**config.mk**
```make
export PLATFORM = ihp-sg13g2
export DESIGN_NAME = alu_share_arb
export DESIGN_NICKNAME = d
export VERILOG_FILES = /design/src/rtl/alu_share_arb.sv
export SDC_FILE = /design/constraint.sdc
export NUM_CORES = 1
export LEC_CHECK = 0
export BUFFER_PORTS_ARGS = -buffer_cell sg13g2_buf_2
export CORE_MARGIN = 25
export CORE_UTILIZATION = 56
export DETAILED_ROUTE_END_ITERATION = 7
export GPL_TIMING_DRIVEN = 0
export PLACE_DENSITY = 0.84
export SKIP_CTS_REPAIR_TIMING = 1
export SLEW_MARGIN = 15
export SYNTH_ARGS = -nofsm -noshare
export SYNTH_HDL_FRONTEND = slang
export SYNTH_SLANG_ARGS = --single-unit
```
**constraint.sdc**
```tcl
create_clock -name clk -period 2.7 [get_ports clk]
set_clock_uncertainty 0.2 [all_clocks]
set_input_delay 0.27 -clock clk [delete_from_list [all_inputs] [get_ports clk]]
set_output_delay 0.27 -clock clk [all_outputs]
set_load 0.1 [all_outputs]
```
**src/rtl/alu_share_arb.sv**
```systemverilog
// Two requesters share one registered integer ALU through a round-robin arbiter.
// Define ALU_SHARE_ARB_STATS_EN to add the saturating per-requester grant counters.
module alu_share_arb #(
  parameter int WIDTH = 32
) (
  input  logic                  clk,
  input  logic                  rst,
  input  logic [1:0]            req_valid,
  output logic [1:0]            req_ready,
  input  logic [1:0][9:0]       req_fun,
  input  logic [1:0][WIDTH-1:0] req_in1,
  input  logic [1:0][WIDTH-1:0] req_in2,
  output logic [1:0]            rsp_valid,
  input  logic [1:0]            rsp_ready,
  output logic [WIDTH-1:0]      rsp_data,
  output logic                  state_dbg
`ifdef ALU_SHARE_ARB_STATS_EN
  ,
  output logic [15:0]           gnt_cnt0,
  output logic [15:0]           gnt_cnt1
`endif
);

  // Handshake: a request transfers on req_valid[i] & req_ready[i]; a result
  // transfers on rsp_valid[i] & rsp_ready[i]. Valid never waits on ready.
  typedef enum logic {IDLE = 1'b0, HOLD = 1'b1} state_e;

  state_e           state;
  logic             owner;
  logic             last_gnt;
  logic             can_accept;
  logic             accept;
  logic             gnt_idx;
  logic [9:0]       op_fun;
  logic [2:0]       funct3;
  logic [6:0]       funct7;
  logic             alt;
  logic [WIDTH-1:0] op_a;
  logic [WIDTH-1:0] op_b;
  logic [4:0]       shamt;
  logic [WIDTH-1:0] alu_res;

  assign state_dbg = (state == HOLD);
  assign rsp_valid = (state == HOLD) ? (owner ? 2'b10 : 2'b01) : 2'b00;

  // The held result may be replaced in the same cycle its owner takes it.
  always_comb begin
    can_accept = !rst && ((state == IDLE) || rsp_ready[owner]);
    gnt_idx    = (req_valid == 2'b11) ? ~last_gnt : req_valid[1];
    accept     = can_accept && (req_valid != 2'b00);
    req_ready  = accept ? (gnt_idx ? 2'b10 : 2'b01) : 2'b00;
  end

  always_comb begin
    op_fun  = req_fun[gnt_idx];
    op_a    = req_in1[gnt_idx];
    op_b    = req_in2[gnt_idx];
    funct3  = op_fun[9:7];
    funct7  = op_fun[6:0];
    alt     = (funct7 == 7'h20);
    shamt   = op_b[4:0];
    alu_res = '0;
    if (funct7 == 7'h00 || (alt && (funct3 == 3'd0 || funct3 == 3'd5))) begin
      case (funct3)
        3'd0: alu_res = alt ? (op_a - op_b) : (op_a + op_b);
        3'd1: alu_res = op_a << shamt;
        3'd2: alu_res = {{(WIDTH-1){1'b0}}, ($signed(op_a) < $signed(op_b))};
        3'd3: alu_res = {{(WIDTH-1){1'b0}}, (op_a < op_b)};
        3'd4: alu_res = op_a ^ op_b;
        3'd5: alu_res = alt ? WIDTH'($signed(op_a) >>> shamt) : (op_a >> shamt);
        3'd6: alu_res = op_a | op_b;
        3'd7: alu_res = op_a & op_b;
        default: alu_res = '0;
      endcase
    end
  end

  always_ff @(posedge clk) begin
    if (rst) begin
      state    <= IDLE;
      owner    <= 1'b0;
      last_gnt <= 1'b1;
      rsp_data <= '0;
    end else if (accept) begin
      state    <= HOLD;
      owner    <= gnt_idx;
      last_gnt <= gnt_idx;
      rsp_data <= alu_res;
    end else if (state == HOLD && rsp_ready[owner]) begin
      state    <= IDLE;
    end
  end

`ifdef ALU_SHARE_ARB_STATS_EN
  always_ff @(posedge clk) begin
    if (rst) begin
      gnt_cnt0 <= '0;
      gnt_cnt1 <= '0;
    end else if (accept) begin
      if (!gnt_idx && gnt_cnt0 != 16'hFFFF) gnt_cnt0 <= gnt_cnt0 + 16'd1;
      if (gnt_idx && gnt_cnt1 != 16'hFFFF) gnt_cnt1 <= gnt_cnt1 + 16'd1;
    end
  end
`endif

endmodule

```
==> qor.json, run 1 <==
{
  "count_of_final_setup_violators": 34,
  "timing.critical_path.mode_cell": "sg13g2_buf_16",
  "ys_types": 39,
  "worstSetupPathType": "reg2reg",
  "final.min_clock_period_ns": 3.36,
  "die_area_mm2": 0.0587,
  "avgRoutedWirePerCell_um": 43.6,
  "placement.cell_area_mm2": 0.0233,
  "ant_cells": 0,
  "synthXorXnorAreaFrac_pct": 4.91,
  "fp.coreArea_mm2": 0.0362,
  "area.sequential_mm2": 0.00172,
  "first_pass_grt_wire_length_um": 110000,
  "nets": 2521,
  "power.ir.vdd_worst_mv": 5.28,
  "dp_slack_ns": -3.08,
  "cts_buffer_depth": 2,
  "wirelength_metal2_um": 33100,
  "cp_data_required_time_ns": 2.53,
  "layout.cells.most_common_list": "sg13g2_buf_1 (352), sg13g2_buf_2 (241), sg13g2_o21ai_1 (219), sg13g2_nor2_1 (173), sg13g2_nand2_1 (165)",
  "dr_total_vias": 20100,
  "r2r.worst_path.cells": 27,
  "cp-end-kind": "flop",
  "remaining_drc_errors": 12,
  "post_synthesis_compound_gate_area_fraction_pct": 28.8,
  "fanout_violations": 0,
  "cts_inserted_buffers": 9,
  "synth.cell_area_mm2": 0.0207,
  "grt_start_max_net_pins": 9,
  "synth_sequential_area_ratio_pct": 8.29,
  "topRoutingLayerUsed": "Metal5",
  "synth_comb_area_leader": "compound AO/OA/AOI/OAI gates",
  "cp_max_fo": 8,
  "finalHoldViolations": 0,
  "clock_sinks": 35,
  "timing.final.crit_share_pct": 125,
  "layout.cells.most_common": "sg13g2_buf_1",
  "dieHeight_um": 242,
  "switchingPower_mw": 2.09,
  "floorplan.initialDensity_pct": 57.2,
  "min_path_type": "reg2reg",
  "synthesis.area_per_instance_um2": 11.4,
  "slowest_stage": "sg13g2_dfrbpq_2",
  "cp_data_arrival_time_ns": 3.19,
  "worst_hold_path.num_cells": 2,
  "clockPowerShare_pct": 8.7,
  "sw_frac_of_total_pct": 46.4,
  "yosys-mux-area-fraction_pct": 16.5,
  "power.share.combinational_pct": 75.6,
  "clkSlewWorstSetupHoldPaths_ns": 0.03,
  "maxCapViolations": 0,
  "area_of_the_multi_input_gates_mm2": 0.0166,
  "placement_rows": 50,
  "tritoncts_clock_tree": "built",
  "layout-area-overhead-vs-synth_pct": 42.1,
  "post_synth_main_area_contributors": "sg13g2_o21ai_1 (9.6%), sg13g2_mux2_1 (8.6%), sg13g2_dfrbpq_1 (8.3%), sg13g2_mux4_1 (7.9%), sg13g2_a21oi_1 (7.7%)",
  "gpl.final_weighted_congestion": 0.681,
  "violated_checks": "design-rule violations, negative setup slack",
  "die_width_um": 242,
  "run_status": "finished, violations left",
  "clk_latency_ns": 0.17,
  "io_pins": 191,
  "wl_metal4_um": 27200,
  "startpoint_type": "flop",
  "postLayoutSetupSlackWorst_ns": -0.663,
  "total_power_mw": 4.50,
  "number_of_antenna_violations_at_the_first_check_in_global_routing": 0,
  "max_slew_margin_pct": 79.5,
  "n_tap_cell": 0,
  "power.sequential.fraction_pct": 15.8,
  "final.hold.worst_slack_ns": 0.102,
  "synth_simple_gate_area_share_pct": 27.8,
  "cellLeakagePower_nw": 768,
  "post_synth_inst_count": 1811,
  "critPathMaxStageDelay_ns": 0.23,
  "synth_warnings": 1,
  "first_global_vias": 14500,
  "drt_pre_antenna_iters": 8,
  "final_core_utilization_pct": 81.2,
  "layout-drive-gt1-share_pct": 23.9,
  "port_buffers": 145,
  "htree_num_levels": 3,
  "clock_root_cell": "sg13g2_buf_8",
  "netlist.area_leader.share_pct": 9.60,
  "report.final.slew_viol_count": 0,
  "totalWireLength_um": 103000,
  "netlist.top_cell.by_area": "sg13g2_o21ai_1",
  "synth-main-ff-cell": "sg13g2_dfrbpq_1",
  "rsz_0062_raised_after_global_routing": "yes",
  "metal3_wirelength_um": 37700,
  "fmax_mhz": 297,
  "hpwlAfterDp_um": 66500,
  "ant_nets": 0,
  "filler_cell_count": 1251,
  "drt_iter0_drc": 3791,
  "internal-power_mw": 2.41,
  "grt_resource_usage_total_pct": 16.7,
  "global_route.overflow_total": 0,
  "power_density_over_cell_area_mw_per_mm2": 153,
  "timing_worst_slew_pin_value_ns": 0.513,
  "synth_seq_cells": 35,
  "avgViaCountPerCell": 8.48,
  "postLayoutCellArea_mm2": 0.0294
}
-- power by group through the flow --
stage	Clock [mW]	Sequential [mW]	Combinational (mW)
after floorplan	0	0.719	1.60
after global placement	0	0.714	2.19
after detailed placement	0	0.714	2.34
after CTS	0.395	0.708	2.35
after global routing	0.421	0.709	3.41
final	0.389	0.709	3.40
-- state kept, by name, summed over array words and instances, names as in the netlist --
register,flops
owner,1
state_dbg,1
rsp_data,32
last_gnt,1
-- Yosys cell counts, types with 8 or more instances --
library cell,instances
sg13g2_o21ai_1,219
sg13g2_nor2_1,187
sg13g2_nand2_1,180
sg13g2_a21oi_1,175
sg13g2_buf_1,165
sg13g2_mux2_1,98
sg13g2_a22oi_1,67
sg13g2_buf_2,61
sg13g2_a221oi_1,60
sg13g2_nor3_1,59
sg13g2_a21o_1,56
sg13g2_nand3_1,56
sg13g2_and2_1,51
sg13g2_xnor2_1,45
sg13g2_nand2b_1,44
sg13g2_mux4_1,43
sg13g2_dfrbpq_1,35
sg13g2_inv_1,35
sg13g2_buf_4,26
sg13g2_xor2_1,25
sg13g2_nor2b_1,21
sg13g2_nand4_1,15
sg13g2_and3_1,14
sg13g2_buf_8,12
sg13g2_or3_1,10
sg13g2_or2_1,9
sg13g2_nor4_1,8
-- path summary, 6_finish.rpt --
path,start,endpoint,slack [ns]
max,last_gnt,rsp_data[26],-0.66
min,rsp_data[12],rsp_data[12],0.10
max reg2reg,last_gnt,rsp_data[26],-0.66
min reg2reg,rsp_data[12],rsp_data[12],0.10
-- cells by family after synthesis --
group	Yosys count
and+or+nand+nor	677
AOI/OAI and AO/OA	582
buffers and inverters	305
muxes	141
xor gates and xnor gates	70
DFF	35
other	1
-- critical path: cells and delay by family (launching register included) --
family / cells / cell delay, ns
AO/OA/AOI/OAI: 7 / 0.91
buffers and inverters: 16 / 1.21
AND/OR/NAND/NOR: 3 / 0.33
multiplexers: 1 / 0.17
flip-flops: 1 / 0.23
-- metal layers --
metal / track usage [%] / up-vias
Metal2: 35.6 / 8640
Metal5: 0.622 / -
Metal4: 5.02 / 764
Metal3: 26.9 / 3145
Metal1: - / 7558
-- final cells by class --
cell class              instances  area share (%)
plain buffers                 250            12.2
multi-input cells            1470            56.6
clock inverters                 5          0.0926
clock buffers                   9           0.722
tie cells                      35           0.864
inverters                      36           0.710
repair buffers                530            23.0
flip-flops and latches         35            5.84
-- per-stage QoR --
| step | std cells | setup TNS, ns |
|---|---|---|
| global route | 2370 | -18.36 |
| detailed placement | 2132 | -101.12 |
| CTS | 2146 | -99.56 |
| global placement | 1990 | -20.06 |
| finish | 2370 | -17.27 |
| floorplan | 1845 | 0 |
Power figures use the tool's default switching activity.
==> run 2, diff against run 1 <==
CORE_UTILIZATION = 30   (was 56)
PLACE_DENSITY = 0.51   (was 0.84)
==> qor.json, run 2 (synthesis gave the netlist of run 1 again) <==
{
  "run_status": "finished, violations left",
  "violated_checks": "negative setup slack",
  "dieHeight_um": 313,
  "clkSlewWorstSetupHoldPaths_ns": 0.03,
  "worst_hold_path.num_cells": 2,
  "cp-end-kind": "flop",
  "avgRoutedWirePerCell_um": 41.0,
  "layout.cells.most_common": "sg13g2_buf_1",
  "final.hold.worst_slack_ns": 0.104,
  "maxCapViolations": 0,
  "cell_count_after_placement": 2132,
  "drt_pre_antenna_iters": 5,
  "cts_inserted_buffers": 9,
  "clock_root_cell": "sg13g2_buf_8",
  "ant_cells": 0,
  "avgViaCountPerCell": 7.05,
  "die_area_mm2": 0.0977,
  "final_core_utilization_pct": 42.1,
  "r2r.worst_path.cells": 19,
  "slowest_stage": "sg13g2_nor4_2",
  "cts_buffer_depth": 2,
  "gpl.final_weighted_congestion": 0.621,
  "n_tap_cell": 0,
  "cp-startpoint": "req_valid[1]",
  "ant_nets": 0,
  "io_pins": 191,
  "finalHoldViolations": 0,
  "filler_cell_count": 4494,
  "layout-area-overhead-vs-synth_pct": 39.0,
  "die_width_um": 313,
  "first_pass_grt_wire_length_um": 126000,
  "tritoncts_clock_tree": "built",
  "crit_path_end": "rsp_data[31]",
  "fp.coreArea_mm2": 0.0684,
  "dr_total_vias": 16300,
  "grt_resource_usage_total_pct": 11.8,
  "clock_sinks": 35,
  "cp_data_required_time_ns": 2.55,
  "min_path_type": "reg2reg",
  "htree_num_levels": 3,
  "global_route.overflow_total": 0,
  "non_filler_cells_final": 2320,
  "final.min_clock_period_ns": 3.30,
  "first_global_vias": 14900,
  "number_of_antenna_violations_at_the_first_check_in_global_routing": 0,
  "clk_latency_ns": 0.17,
  "cpLargestDelayFamily": "simple AND/OR/NAND/NOR gates",
  "min_from": "rsp_data[12]",
  "report.final.slew_viol_count": 0,
  "cellLeakagePower_nw": 2670,
  "fmax_mhz": 303,
  "totalWireLength_um": 95100,
  "cp_max_fo": 8,
  "hpwlAfterDp_um": 79700,
  "postLayoutSetupSlackWorst_ns": -0.596,
  "largest_register_ff_count": 32,
  "worstReg2RegStart": "last_gnt",
  "timing.final.crit_share_pct": 122,
  "power_density_over_cell_area_mw_per_mm2": 147,
  "worstSetupPathType": "in2reg",
  "setup.reg_to_reg.worst_slack_ns": -0.57,
  "port_buffers": 145,
  "max_slew_margin_pct": 84.7,
  "layout-drive-gt1-share_pct": 23.5,
  "critPathMaxStageDelay_ns": 0.25,
  "timing.rr.end": "rsp_data[31]",
  "drt_iter0_drc": 1796,
  "rsz_0062_raised_after_global_routing": "yes",
  "top_register": "rsp_data",
  "list_of_cells_traversed_by_the_critical_path": "buf_8 -> inv_4 -> buf_2 -> buf_4 -> buf_2 -> o21ai_1 -> buf_1 -> and2_1 -> buf_2 -> a22oi_1 -> nor4_2 -> nor4_2 -> nand4_1 -> a21oi_2 -> nor4_2 -> nor4_2 -> a221oi_1 -> nand3b_1 -> and4_1 -> or4_1",
  "power.ir.vdd_worst_mv": 2.87,
  "layout.cells.most_common_list": "sg13g2_buf_1 (325), sg13g2_buf_2 (228), sg13g2_o21ai_1 (219), sg13g2_nor2_1 (171), sg13g2_nand2_1 (160)",
  "remaining_drc_errors": 0,
  "cp_data_arrival_time_ns": 3.15,
  "grt_start_max_net_pins": 9,
  "total_buffers_and_inverters_traversed_by_the_critical_path": 7,
  "floorplan.initialDensity_pct": 30.3,
  "timing.critical_path.mode_cell": "sg13g2_nor4_2",
  "fanout_violations": 0,
  "placement_rows": 69,
  "timing_worst_slew_pin_value_ns": 0.384,
  "count_of_final_setup_violators": 34,
  "startpoint_type": "input port",
  "nets": 2471,
  "critical_path_depth": 20
}
run 2: cell count changes in the layout (fill, tap and decap cells not counted), moves of 4 or more:
cell            change
sg13g2_buf_1       -27
sg13g2_buf_2       -13
sg13g2_a21oi_1      -6
sg13g2_a21oi_2      +6
sg13g2_buf_16       -5
sg13g2_nand2_1      -5
sg13g2_nand2_2      +5
sg13g2_buf_8        -4
sg13g2_inv_1        +4
sg13g2_inv_2        -4
run 2: routing by layer:
layer	up-vias	GRT usage, %	wire, µm
Metal1	7456	-	-
Metal2	7758	26.5	40900
Metal5	-	0.108	602
Metal4	70	1.80	10500
Metal3	1062	19.8	43000
run 2: report_power, final:
group / total (mW) / internal, mW / switching, mW
sequential: 0.708 / 0.706 / 0.00238
combinational: 3.13 / 1.38 / 1.75
clock: 0.399 / 0.250 / 0.147
total: 4.24 / 2.33 / 1.90
run 2: worst min-delay path by stage:
stage / endpoint
5_1_grt: rsp_data[12]
3_3_place_gp: rsp_data[12]
3_5_place_dp: rsp_data[12]
2_1_floorplan: last_gnt
6_report: rsp_data[12]
4_1_cts: rsp_data[12]
run 2: per-stage QoR:
stage | instance area, µm² | worst slack (ns) | TNS, ns | power, mW
floorplan | 20900 | 0.0345 | 0 | 2.32
global placement | 22300 | -1.03 | -29.34 | 3.06
detailed placement | 23300 | -3.60 | -116.90 | 3.18
CTS | 23500 | -3.53 | -114.95 | 3.59
global route | 28800 | -0.684 | -19.01 | 4.41
finish | 28800 | -0.596 | -13.06 | 4.24
run 2: area by class of cell:
class | count | area (µm²) | area share [%]
clock inverters | 5 | 27.2 | 0.0946
tie cells | 35 | 254 | 0.883
plain buffers | 250 | 3650 | 12.7
repair buffers | 480 | 6050 | 21.0
clock buffers | 9 | 212 | 0.738
multi-input cells | 1470 | 16600 | 57.9
flip-flops and latches | 35 | 1720 | 5.97
inverters | 36 | 201 | 0.700
run 2: tightest hold or removal path, delay by kind of cell, from the launching register on:
family	cells	cell delay (ns)
flip-flops	1	0.18
AND/OR/NAND/NOR	1	0.05
AO/OA/AOI/OAI	1	0.04
==> run 3, diff against run 2 <==
BUFFER_PORTS_ARGS = -buffer_cell sg13g2_buf_4   (was -buffer_cell sg13g2_buf_2)
CORE_UTILIZATION = 56   (was 30)
PLACE_DENSITY = 0.84   (was 0.51)
==> qor.json, run 3 (synthesis gave the netlist of run 1 again) <==
{
  "gpl.final_weighted_congestion": 0.685,
  "layout.cells.most_common_list": "sg13g2_buf_1 (340), sg13g2_o21ai_1 (219), sg13g2_buf_4 (188), sg13g2_nor2_1 (176), sg13g2_nand2_1 (167)",
  "cp-startpoint": "last_gnt",
  "sw_frac_of_total_pct": 45.9,
  "timing.critical_path.mode_cell": "sg13g2_buf_16",
  "cp_data_required_time_ns": 2.55,
  "grt_resource_usage_total_pct": 17.0,
  "worstSetupPathType": "reg2reg",
  "number_of_antenna_violations_at_the_first_check_in_global_routing": 0,
  "first_pass_grt_wire_length_um": 112000,
  "dieHeight_um": 242,
  "totalWireLength_um": 101000,
  "wl_metal4_um": 26100,
  "power.sequential.fraction_pct": 15.9,
  "cts_inserted_buffers": 9,
  "critPathMaxStageDelay_ns": 0.31,
  "report.final.slew_viol_count": 0,
  "switchingPower_mw": 2.04,
  "die_area_mm2": 0.0587,
  "finalHoldViolations": 0,
  "max_slew_margin_pct": 85.3,
  "top_register": "rsp_data",
  "count_of_final_setup_violators": 33,
  "fp.coreArea_mm2": 0.0362,
  "maxCapViolations": 0,
  "cellLeakagePower_nw": 770,
  "layout.cells.most_common": "sg13g2_buf_1",
  "postLayoutSetupSlackWorst_ns": -0.592,
  "clk_latency_ns": 0.17,
  "drt_iter0_drc": 3487,
  "metal3_wirelength_um": 37400,
  "clkSlewWorstSetupHoldPaths_ns": 0.03,
  "rsz_0062_raised_after_global_routing": "yes",
  "run_status": "finished, violations left",
  "tritoncts_clock_tree": "built",
  "n_tap_cell": 0,
  "timing_worst_slew_pin_value_ns": 0.370,
  "violated_checks": "negative setup slack",
  "slowest_stage": "sg13g2_o21ai_1",
  "avgViaCountPerCell": 8.33,
  "fmax_mhz": 304,
  "ant_nets": 0,
  "worstReg2RegStart": "last_gnt",
  "first_global_vias": 14800,
  "avgRoutedWirePerCell_um": 43.2,
  "drt_pre_antenna_iters": 8,
  "cp-end-kind": "flop",
  "cpLargestDelayFamily": "buffers and inverters",
  "dr_total_vias": 19600,
  "fanout_violations": 0,
  "list_of_cells_traversed_by_the_critical_path": "and2_2 -> buf_8 -> nor2_2 -> buf_8 -> buf_16 -> buf_16 -> buf_16 -> buf_16 -> buf_16 -> buf_16 -> buf_1 -> mux2_1 -> buf_2 -> xor2_1 -> nand2_1 -> a21oi_1 -> nand4_1 -> o21ai_1 -> nand2_1 -> a22oi_1 -> o21ai_1 -> and4_1 -> or4_1",
  "min_from": "rsp_data[12]",
  "internal-power_mw": 2.40,
  "power_density_over_cell_area_mw_per_mm2": 150,
  "nets": 2500,
  "global_route.overflow_total": 0,
  "non_filler_cells_final": 2349,
  "final.min_clock_period_ns": 3.29,
  "remaining_drc_errors": 0,
  "total_buffers_and_inverters_traversed_by_the_critical_path": 10,
  "layout-drive-gt1-share_pct": 22.5,
  "cp_data_arrival_time_ns": 3.14,
  "io_pins": 191,
  "die_width_um": 242,
  "floorplan.initialDensity_pct": 57.2,
  "placement_rows": 50,
  "dp_slack_ns": -3.03,
  "cell_count_after_placement": 2132,
  "min_path_type": "reg2reg",
  "power.share.combinational_pct": 75.3,
  "ant_cells": 0,
  "cp_max_fo": 8,
  "power.ir.vdd_worst_mv": 4.53,
  "clock_root_cell": "sg13g2_buf_8",
  "startpoint_type": "flop",
  "largest_register_ff_count": 32,
  "layout-area-overhead-vs-synth_pct": 43.6,
  "grt_start_max_net_pins": 9,
  "filler_cell_count": 1184,
  "htree_num_levels": 3,
  "timing.final.crit_share_pct": 122,
  "hpwlAfterDp_um": 67600,
  "clock_sinks": 35,
  "wirelength_metal2_um": 32700,
  "clockPowerShare_pct": 8.7,
  "cts_buffer_depth": 2,
  "port_buffers": 145
}
==> run 3: changes by cell type in the layout (fill, tap and decap cells not counted), sizes merged <==
cell and delta:
buf +29
==> run 3: path summary, 6_finish.rpt <==
kind	end	slack [ns]	depth (start not counted)
min reg2reg	rsp_data[12]	0.11	2
max	rsp_data[31]	-0.59	23
max reg2reg	rsp_data[31]	-0.59	23
min	rsp_data[12]	0.11	2
==> run 3: final cells by class <==
cell class | count | area, µm² | share of cell area, %
multi-input cells | 1470 | 16500 | 55.6
plain buffers | 254 | 3700 | 12.5
inverters | 36 | 201 | 0.678
repair buffers | 505 | 7080 | 23.8
clock inverters | 5 | 27.2 | 0.0916
flip-flops and latches | 35 | 1720 | 5.78
tie cells | 35 | 254 | 0.855
clock buffers | 9 | 212 | 0.714
==> run 3: power by group through the flow <==
stage,combinational [mW],clock [mW],sequential [mW]
after CTS,2.39,0.397,0.708
after floorplan,1.60,0,0.719
after detailed placement,2.39,0,0.714
after global placement,2.23,0,0.714
final,3.35,0.389,0.709
after global routing,3.38,0.419,0.708
==> run 3: worst register-to-register path, stage delays in order, from the launching register on <==
cell and delay (ns):
sg13g2_dfrbpq_2 0.23, sg13g2_and2_2 0.14, sg13g2_buf_8 0.08, sg13g2_nor2_2 0.03, sg13g2_buf_8 0.09, sg13g2_buf_16 0.08, sg13g2_buf_16 0.08, sg13g2_buf_16 0.08
sg13g2_buf_16 0.08, sg13g2_buf_16 0.08, sg13g2_buf_16 0.08, sg13g2_buf_1 0.09, sg13g2_mux2_1 0.15, sg13g2_buf_2 0.13, sg13g2_xor2_1 0.22, sg13g2_nand2_1 0.09
sg13g2_a21oi_1 0.12, sg13g2_nand4_1 0.15, sg13g2_o21ai_1 0.31, sg13g2_nand2_1 0.17, sg13g2_a22oi_1 0.13, sg13g2_o21ai_1 0.12, sg13g2_and4_1 0.11, sg13g2_or4_1 0.15
==> run 3: stage by stage <==
step / utilization [%] / total power [mW] / setup TNS (ns) / instance area [µm²] / hold slack (ns)
after floorplan: - / 2.32 / 0 / 20900 / 0.153
after global placement: 63.7 / 2.95 / -19.26 / 23000 / 0.0977
after detailed placement: 66.5 / 3.10 / -98.83 / 24100 / 0.107
after CTS: 67.2 / 3.50 / -97.93 / 24300 / 0.116
after global routing: 82.1 / 4.51 / -16.41 / 29700 / 0.139
final: 82.1 / 4.45 / -13.49 / 29700 / 0.113
==> run 3: per-layer routing <==
metal	share of wire (%)	track usage, %
Metal2	32	36.2
Metal3	37	26.8
Metal4	26	5.54
Metal5	5.1	1.00
